--- src/rtl/bru_pkg.sv ---
// Shared constants, default result record and immediate decoders for the branch resolve unit.
// Immediate helpers return 32-bit sign-extended values; callers widen them to XLEN.
package bru_pkg;

  localparam logic [3:0] FC_JAL  = 4'b0111;
  localparam logic [3:0] FC_JALR = 4'b0101;
  localparam logic [3:0] FC_BR   = 4'b0100;

  localparam logic [2:0] F3_BEQ  = 3'b000;
  localparam logic [2:0] F3_BNE  = 3'b001;
  localparam logic [2:0] F3_BLT  = 3'b100;
  localparam logic [2:0] F3_BGE  = 3'b101;
  localparam logic [2:0] F3_BLTU = 3'b110;
  localparam logic [2:0] F3_BGEU = 3'b111;

  localparam int unsigned BRU_XLEN  = 64;
  localparam int unsigned BRU_SID_W = 5;

  // Result record at the default widths; the top re-declares it at its own parameter widths.
  typedef struct packed {
    logic [BRU_SID_W-1:0] sid;
    logic                 redirect;
    logic [BRU_XLEN-1:0]  redirect_pc;
    logic                 wb_valid;
    logic [4:0]           rd;
    logic [BRU_XLEN-1:0]  wb_value;
    logic                 exc;
  } bru_result_t;

  function automatic logic [31:0] imm_i(input logic [31:0] inst);
    return {{20{inst[31]}}, inst[31:20]};
  endfunction

  function automatic logic [31:0] imm_b(input logic [31:0] inst);
    return {{19{inst[31]}}, inst[31], inst[7], inst[30:25], inst[11:8], 1'b0};
  endfunction

  function automatic logic [31:0] imm_j(input logic [31:0] inst);
    return {{11{inst[31]}}, inst[31], inst[19:12], inst[20], inst[30:21], 1'b0};
  endfunction

endpackage

--- src/rtl/bru_out_fifo.sv ---
// In-order result queue: synchronous FIFO of a result record with occupancy count.
// DEPTH must be a power of two (>= 2) so the pointers wrap naturally.
module bru_out_fifo
  import bru_pkg::*;
#(
  parameter int unsigned DEPTH = 2,
  parameter type         T     = bru_result_t
) (
  input  logic                   clk,
  input  logic                   rst,
  input  logic                   flush_i,
  input  logic                   push_i,
  input  T                       data_i,
  input  logic                   pop_i,
  output T                       head_o,
  output logic                   valid_o,
  output logic [$clog2(DEPTH):0] count_o
);

  localparam int unsigned  PTR_W    = $clog2(DEPTH);
  localparam logic [PTR_W:0] FULL_CNT = (PTR_W + 1)'(DEPTH);

  T                 mem_q [DEPTH];
  logic [PTR_W-1:0] wr_ptr_q;
  logic [PTR_W-1:0] rd_ptr_q;
  logic [PTR_W:0]   count_q;
  logic             do_push;
  logic             do_pop;

  assign do_pop  = pop_i && (count_q != '0);
  assign do_push = push_i && ((count_q != FULL_CNT) || do_pop);

  // NOTE: the storage is reset along with the pointers so the head register reads zero out of reset.
  always_ff @(posedge clk) begin
    if (rst) begin
      wr_ptr_q <= '0;
      rd_ptr_q <= '0;
      count_q  <= '0;
      for (int i = 0; i < int'(DEPTH); i++) begin
        mem_q[i] <= '0;
      end
    end else if (flush_i) begin
      wr_ptr_q <= '0;
      rd_ptr_q <= '0;
      count_q  <= '0;
    end else begin
      if (do_push) begin
        mem_q[wr_ptr_q] <= data_i;
        wr_ptr_q        <= wr_ptr_q + 1'b1;
      end
      if (do_pop) begin
        rd_ptr_q <= rd_ptr_q + 1'b1;
      end
      case ({do_push, do_pop})
        2'b10:   count_q <= count_q + 1'b1;
        2'b01:   count_q <= count_q - 1'b1;
        default: count_q <= count_q;
      endcase
    end
  end

  assign head_o  = mem_q[rd_ptr_q];
  assign valid_o = (count_q != '0);
  assign count_o = count_q;

endmodule

--- src/rtl/branch_resolve_unit.sv ---
// Branch resolve unit: E1 resolves jal/jalr/branch outcome against the prediction; results leave in order.
// Optional feature: define BRU_MISALIGN_EXC_EN to flag taken targets with target[1] set as exceptions.
module branch_resolve_unit
  import bru_pkg::*;
#(
  parameter int unsigned XLEN      = 64,
  parameter int unsigned SID_W     = 5,
  parameter int unsigned OUT_DEPTH = 2
) (
  input  logic             clk,
  input  logic             rst,
  input  logic             flush_i,
  input  logic             in_valid_i,
  output logic             in_ready_o,
  input  logic [XLEN-1:0]  in_pc_i,
  input  logic [31:0]      in_inst_i,
  input  logic [SID_W-1:0] in_sid_i,
  input  logic [XLEN-1:0]  rs1_value_i,
  input  logic [XLEN-1:0]  rs2_value_i,
  input  logic [3:0]       func_code_i,
  input  logic             pred_taken_i,
  input  logic [XLEN-1:0]  pred_pc_i,
  output logic             out_valid_o,
  input  logic             out_ready_i,
  output logic [SID_W-1:0] out_sid_o,
  output logic             out_redirect_o,
  output logic [XLEN-1:0]  out_redirect_pc_o,
  output logic             out_wb_valid_o,
  output logic [4:0]       out_rd_o,
  output logic [XLEN-1:0]  out_wb_value_o,
  output logic             out_exc_o
);

  localparam int unsigned CNT_W = $clog2(OUT_DEPTH) + 1;

  typedef struct packed {
    logic [SID_W-1:0] sid;
    logic             redirect;
    logic [XLEN-1:0]  redirect_pc;
    logic             wb_valid;
    logic [4:0]       rd;
    logic [XLEN-1:0]  wb_value;
    logic             exc;
  } result_t;

  typedef struct packed {
    logic [XLEN-1:0]  pc;
    logic [31:0]      inst;
    logic [SID_W-1:0] sid;
    logic [XLEN-1:0]  rs1;
    logic [XLEN-1:0]  rs2;
    logic [3:0]       fc;
    logic             pred_taken;
    logic [XLEN-1:0]  pred_pc;
  } e1_op_t;

  e1_op_t           e1_q, e1_d;
  logic             e1_valid_q, e1_valid_d;
  logic             accept;
  logic [CNT_W-1:0] fifo_count;
  logic             fifo_valid;
  logic             fifo_pop;
  logic             fifo_push;
  result_t          e1_res;
  result_t          head;

  // Ready depends only on registered occupancy, so backpressure never forms a path from out_ready_i.
  assign in_ready_o = ({1'b0, fifo_count} + {{CNT_W{1'b0}}, e1_valid_q}) < (CNT_W + 1)'(OUT_DEPTH);
  assign accept     = in_valid_i && in_ready_o && !flush_i;

  // NOTE: every field gets a default before the conditional update so no latch is inferred.
  always_comb begin
    e1_valid_d = accept;
    e1_d       = e1_q;
    if (accept) begin
      e1_d.pc         = in_pc_i;
      e1_d.inst       = in_inst_i;
      e1_d.sid        = in_sid_i;
      e1_d.rs1        = rs1_value_i;
      e1_d.rs2        = rs2_value_i;
      e1_d.fc         = func_code_i;
      e1_d.pred_taken = pred_taken_i;
      e1_d.pred_pc    = pred_pc_i;
    end
  end

  // NOTE: state registers use non-blocking assignments so every flop samples pre-edge values.
  always_ff @(posedge clk) begin
    if (rst) begin
      e1_valid_q <= 1'b0;
      e1_q       <= '0;
    end else begin
      e1_valid_q <= e1_valid_d;
      e1_q       <= e1_d;
    end
  end

  logic            is_jal, is_jalr, is_br, is_jump, known_op;
  logic [2:0]      func3;
  logic [4:0]      rd;
  logic [XLEN-1:0] pc_plus4;
  logic [XLEN-1:0] target;
  logic            br_taken;
  logic            actual_taken;
  logic [XLEN-1:0] actual_pc;
  logic            unused_opcode;

  assign is_jal   = (e1_q.fc == FC_JAL);
  assign is_jalr  = (e1_q.fc == FC_JALR);
  assign is_br    = (e1_q.fc == FC_BR);
  assign is_jump  = is_jal || is_jalr;
  assign known_op = is_jump || is_br;
  assign func3    = e1_q.inst[14:12];
  assign rd       = e1_q.inst[11:7];
  assign pc_plus4 = e1_q.pc + XLEN'(4);

  // The opcode field is redundant with func_code, which issue has already decoded.
  assign unused_opcode = ^e1_q.inst[6:0];

  always_comb begin
    if (is_jal) begin
      target = e1_q.pc + XLEN'($signed(imm_j(e1_q.inst)));
    end else if (is_jalr) begin
      target = (e1_q.rs1 + XLEN'($signed(imm_i(e1_q.inst)))) & ~XLEN'(1);
    end else begin
      target = e1_q.pc + XLEN'($signed(imm_b(e1_q.inst)));
    end
  end

  always_comb begin
    case (func3)
      F3_BEQ:  br_taken = (e1_q.rs1 == e1_q.rs2);
      F3_BNE:  br_taken = (e1_q.rs1 != e1_q.rs2);
      F3_BLT:  br_taken = ($signed(e1_q.rs1) <  $signed(e1_q.rs2));
      F3_BGE:  br_taken = ($signed(e1_q.rs1) >= $signed(e1_q.rs2));
      F3_BLTU: br_taken = (e1_q.rs1 <  e1_q.rs2);
      F3_BGEU: br_taken = (e1_q.rs1 >= e1_q.rs2);
      default: br_taken = 1'b0;
    endcase
  end

  assign actual_taken = is_jump || (is_br && br_taken);
  assign actual_pc    = actual_taken ? target : pc_plus4;

  always_comb begin
    e1_res             = '0;
    e1_res.sid         = e1_q.sid;
    e1_res.redirect_pc = actual_pc;
    e1_res.rd          = rd;
    e1_res.wb_value    = pc_plus4;
    e1_res.redirect    = known_op &&
                         ((actual_taken != e1_q.pred_taken) ||
                          (actual_taken && (target != e1_q.pred_pc)));
    e1_res.wb_valid    = is_jump && (rd != 5'd0);
`ifdef BRU_MISALIGN_EXC_EN
    // A taken target off a 4-byte boundary traps instead of refetching or linking.
    if (actual_taken && target[1]) begin
      e1_res.exc      = 1'b1;
      e1_res.redirect = 1'b0;
      e1_res.wb_valid = 1'b0;
    end
`else
    e1_res.exc = 1'b0;
`endif
  end

  assign fifo_push = e1_valid_q && !flush_i;
  assign fifo_pop  = fifo_valid && out_ready_i;

  bru_out_fifo #(
    .DEPTH (OUT_DEPTH),
    .T     (result_t)
  ) u_out_fifo (
    .clk     (clk),
    .rst     (rst),
    .flush_i (flush_i),
    .push_i  (fifo_push),
    .data_i  (e1_res),
    .pop_i   (fifo_pop),
    .head_o  (head),
    .valid_o (fifo_valid),
    .count_o (fifo_count)
  );

  assign out_valid_o       = fifo_valid;
  assign out_sid_o         = head.sid;
  assign out_redirect_o    = head.redirect;
  assign out_redirect_pc_o = head.redirect_pc;
  assign out_wb_valid_o    = head.wb_valid;
  assign out_rd_o          = head.rd;
  assign out_wb_value_o    = head.wb_value;
  assign out_exc_o         = head.exc;

endmodule

--- config.mk ---
export PLATFORM = asap7
export DESIGN_NAME = branch_resolve_unit
export DESIGN_NICKNAME = d
export VERILOG_FILES = /design/src/rtl/bru_pkg.sv /design/src/rtl/bru_out_fifo.sv /design/src/rtl/branch_resolve_unit.sv
export SDC_FILE = /design/constraint.sdc
export NUM_CORES = 2
export LEC_CHECK = 0
export BUFFER_PORTS_ARGS = -buffer_cell BUFx4_ASAP7_75t_R
export CAP_MARGIN = 20
export CELL_PAD_IN_SITES_DETAIL_PLACEMENT = 0
export CELL_PAD_IN_SITES_GLOBAL_PLACEMENT = 1
export CORE_MARGIN = 2
export CORE_UTILIZATION = 48
export CORNER = TC
export DETAILED_ROUTE_END_ITERATION = 10
export PLACE_DENSITY = 0.87
export REMOVE_ABC_BUFFERS = 1
export SLEW_MARGIN = 20
export SYNTH_ARGS = -nofsm -noshare
export SYNTH_HDL_FRONTEND = slang
export SYNTH_SLANG_ARGS = --single-unit
--- constraint.sdc ---
# times in ps, capacitances in fF
create_clock -name clk -period 690 [get_ports clk]
set_input_delay 34.5 -clock clk [delete_from_list [all_inputs] [get_ports clk]]
set_output_delay 34.5 -clock clk [all_outputs]
set_load 2 [all_outputs]
==> flow_metrics.tcl <==
set metrics [dict create \
    status "complete, no violations" \
    finalCritPeriodShare_pct 99.5 \
    ioPinCount 446 \
    ys_seq_area_share_pct 25.7 \
    rows 136 \
    finalSetupViolCount 0 \
    yosys.area_share.simple_pct 24.4 \
    nets 6601 \
    drt-wirelength-per-cell_um 2.98 \
    tightest_slew_ps 295 \
    synth-adder-area-share_pct 0.394 \
    hpwl_mm 14.9 \
    max-slew-margin-rel_pct 7.94 \
    max_freq_ghz 1.46 \
    r2r_cells 16 \
    hold_viol 0 \
    fillers 6966 \
    gr-total-overflow 0 \
    fp.dieH_um 40.9 \
    skew_ps 12.6 \
    clock-root-buffer "BUFx8" \
    placed_cells 5812 \
    avgSynthCellArea_um2 0.124 \
    worstSetupPathDepth 16 \
    ir_drop_v 0.00227 \
    wirelength_mm 19.9 \
    use_m2_pct 30.9 \
    drtAntennaViolNets 0 \
    core_area_mm2 0.00135 \
    initial_core_util_pct 48.4 \
    cp_data_arrival_time_ps 779 \
    grt_pass1_wl_mm 28.7 \
    crit_path_top_delay_cell "DFFHQNx3" \
    grt_busiest_layer "M2" \
    insertion_delay_ps 104 \
    grt_max_degree 103 \
    gp_congestion 0.641 \
    fin_area_um2 772 \
    synth_cell_types 46 \
    path_class "reg2reg" \
    cp-start-kind "flip-flop" \
    drive_above_1_share_pct 48.4 \
    fin_tns_setup_ps 0 \
    synth_comb_area_leader "compound AO/OA/AOI/OAI gates" \
    ys_ff_latch 577 \
    yosys_warnings 1 \
    startpoint "e1_q[233]" \
    grtUsagem4_pct 4.10 \
    drc_errors 0 \
    drtIter0Drc 1624 \
    placed_cell_area_um2 697 \
    leakagePower_nw 740 \
    cap_violations 0 \
    async_flop_share_pct 0 \
    synth_compound_area_share_pct 31.7 \
    grt_pass1_vias 49200 \
    finalMaxSlewViolations 0 \
    syn_to_final_growth_pct 17.9 \
    synth_xor_area_share_pct 10.1 \
    path_cells "BUFx6f -> BUFx10 -> OA22x2 -> OA211x2 -> AO21x1 -> AO221x1 -> AND3x1 -> OA21x2 -> XOR2x2 -> AO211x2 -> XOR2x2 -> AO21x1 -> OR5x1 -> OR5x1 -> OR4x1 -> AO221x1" \
    vias 56700 \
    power.density_mw_per_mm2 3660 \
    r2r-start "e1_q[233]" \
    final_cell_mix "BUFx2 (780), NAND2x1 (635), DFFHQNx1 (575), BUFx4 (437), OA211x2 (389)" \
    track_usage_pct 13.5 \
    antenna_cells 0 \
    die_w_um 40.9 \
    r2r-end "u_out_fifo.mem_q[0][134]" \
    final_common_cell "BUFx2" \
    crit_family "compound AO/OA/AOI/OAI gates" \
    power_mw 2.82 \
    hold_path_class "in2reg" \
    crit_buf_inv 2 \
    io_buffers 437 \
    ys.flop_type "DFFHQNx1" \
    vias_per_cell 8.52 \
    clockBufferDepth 3 \
    worstSetupEndpointType "flip-flop" \
    drt_pass1_iterations 5 \
    die_area_mm2 0.00167 \
    cts_tree "done" \
    fin_cells 6662 \
    htree_levels 2 \
    grtUsagem3_pct 27.7 \
    cts_inserted_buffers 35 \
    synthCells 5282 \
    r2r_setup_slack_ps 3 \
    slowest_delay_ps 80 \
    syn_area_um2 654 \
    period_needed_ps 687 \
    crit_fanout 34 \
    cts_sinks 577 \
    endpoint "u_out_fifo.mem_q[0][134]" \
    cp.required_ps 782 \
    clkTransAtPathRegs_ps 17 \
]
[what timing repair did]
| item | 4_1_cts | 5_1_grt |
|---|---|---|
| setup buffers | 0 | 3 |
| hold buffers | 766 | 14 |
| resized for setup | 0 | 4 |
| endpoints found under the setup margin | 0 | 2 |
| endpoints found under the hold margin | 296 | 14 |
[stage by stage]
step | hold WS (ps) | setup slack (ps) | utilization [%]
CTS | 0.00727 | 11.3 | 56.8
global route | 0.00903 | -0.157 | 57.1
floorplan | 31.9 | -2143 | -
global placement | 53.8 | 23.9 | 51.5
detailed placement | 54.2 | 21.0 | 51.5
finish | 5.86 | 3.29 | 57.1
[cells by family (layout without fill, tap and decap cells)]
logic type / after synthesis / count (layout)
adders and majority gates: 18 / 18
xor gates and xnor gates: 411 / 411
other: 1 / 1
and+or+nand+nor: 1717 / 1717
DFF: 577 / 577
AOI/OAI and AO/OA: 1732 / 1732
buffers and inverters: 826 / 1865
[power breakdown]
part           switching (mW)  internal, mW  total, mW
sequential             0.0639          1.04       1.10
combinational           0.428         0.493      0.921
clock                   0.398         0.406      0.804
total                   0.890          1.93       2.82
[cell type report]
| class | count | area, µm² | area share (%) |
|---|---|---|---|
| clock buffer | 43 | 12.5 | 1.63 |
| multi-input combinational | 3878 | 436 | 56.5 |
| inverter | 348 | 15.3 | 1.99 |
| tap | 341 | 9.94 | 1.29 |
| clock inverter | 20 | 3.19 | 0.414 |
| tie | 1 | 0.0437 | 0.00567 |
| sequential | 577 | 168 | 21.8 |
| timing repair buffer | 1454 | 126 | 16.3 |
[worst min-delay path: stages]
cell and delay, ps:
BUFx2 15, BUFx4 24, BUFx2 18, OA211x2 30
[sequential cells by signal, summed over array words and instances, names as in the netlist, named ones only]
register,cells
u_out_fifo.count_o,2
u_out_fifo.rd_ptr_q,1
e1_valid_q,1
u_out_fifo.wr_ptr_q,1
u_out_fifo.mem_q,280
e1_q,291
[worst min path at each step]
stage                                   startpoint  slack [ps]                       end  depth (start not counted)
after floorplan                                rst          32                e1_valid_q                          1
after global placement    u_out_fifo.mem_q[0][115]          54  u_out_fifo.mem_q[0][115]                          1
after detailed placement  u_out_fifo.mem_q[0][115]          54  u_out_fifo.mem_q[0][115]                          1
after CTS                           rs2_value_i[3]       0.007                  e1_q[72]                          4
after global routing                 in_inst_i[11]       0.009                 e1_q[213]                          4
final                                  in_sid_i[0]           6                 e1_q[197]                          4
[layer usage]
layer,wire length [µm],vias to the layer above
M7,0,-
M2,6870,31000
M5,695,6
M3,9650,4294
M4,2660,434
M6,6,0
M1,-,21000
[Yosys cell counts, drive strengths merged (75+ instances only)]
library cell	number	area share (%)
NAND2	635	8.5
DFFHQN	577	26
BUF	478	5.3
OA211	389	6.9
INV	348	2.3
OA21	331	5.2
AO21	308	4.1
XNOR2	296	7.3
OR3	238	3.2
OAI21	164	2.9
AND2	160	2.1
AND4	125	1.9
AO22	123	2.5
OR2	119	1.6
OAI22	116	2.6
XOR2	115	2.8
OR4	112	1.7
NOR2	101	1.4
OR5	101	1.8
AND3	75	1.0
Note: power is estimated with default switching activity, not from simulation.
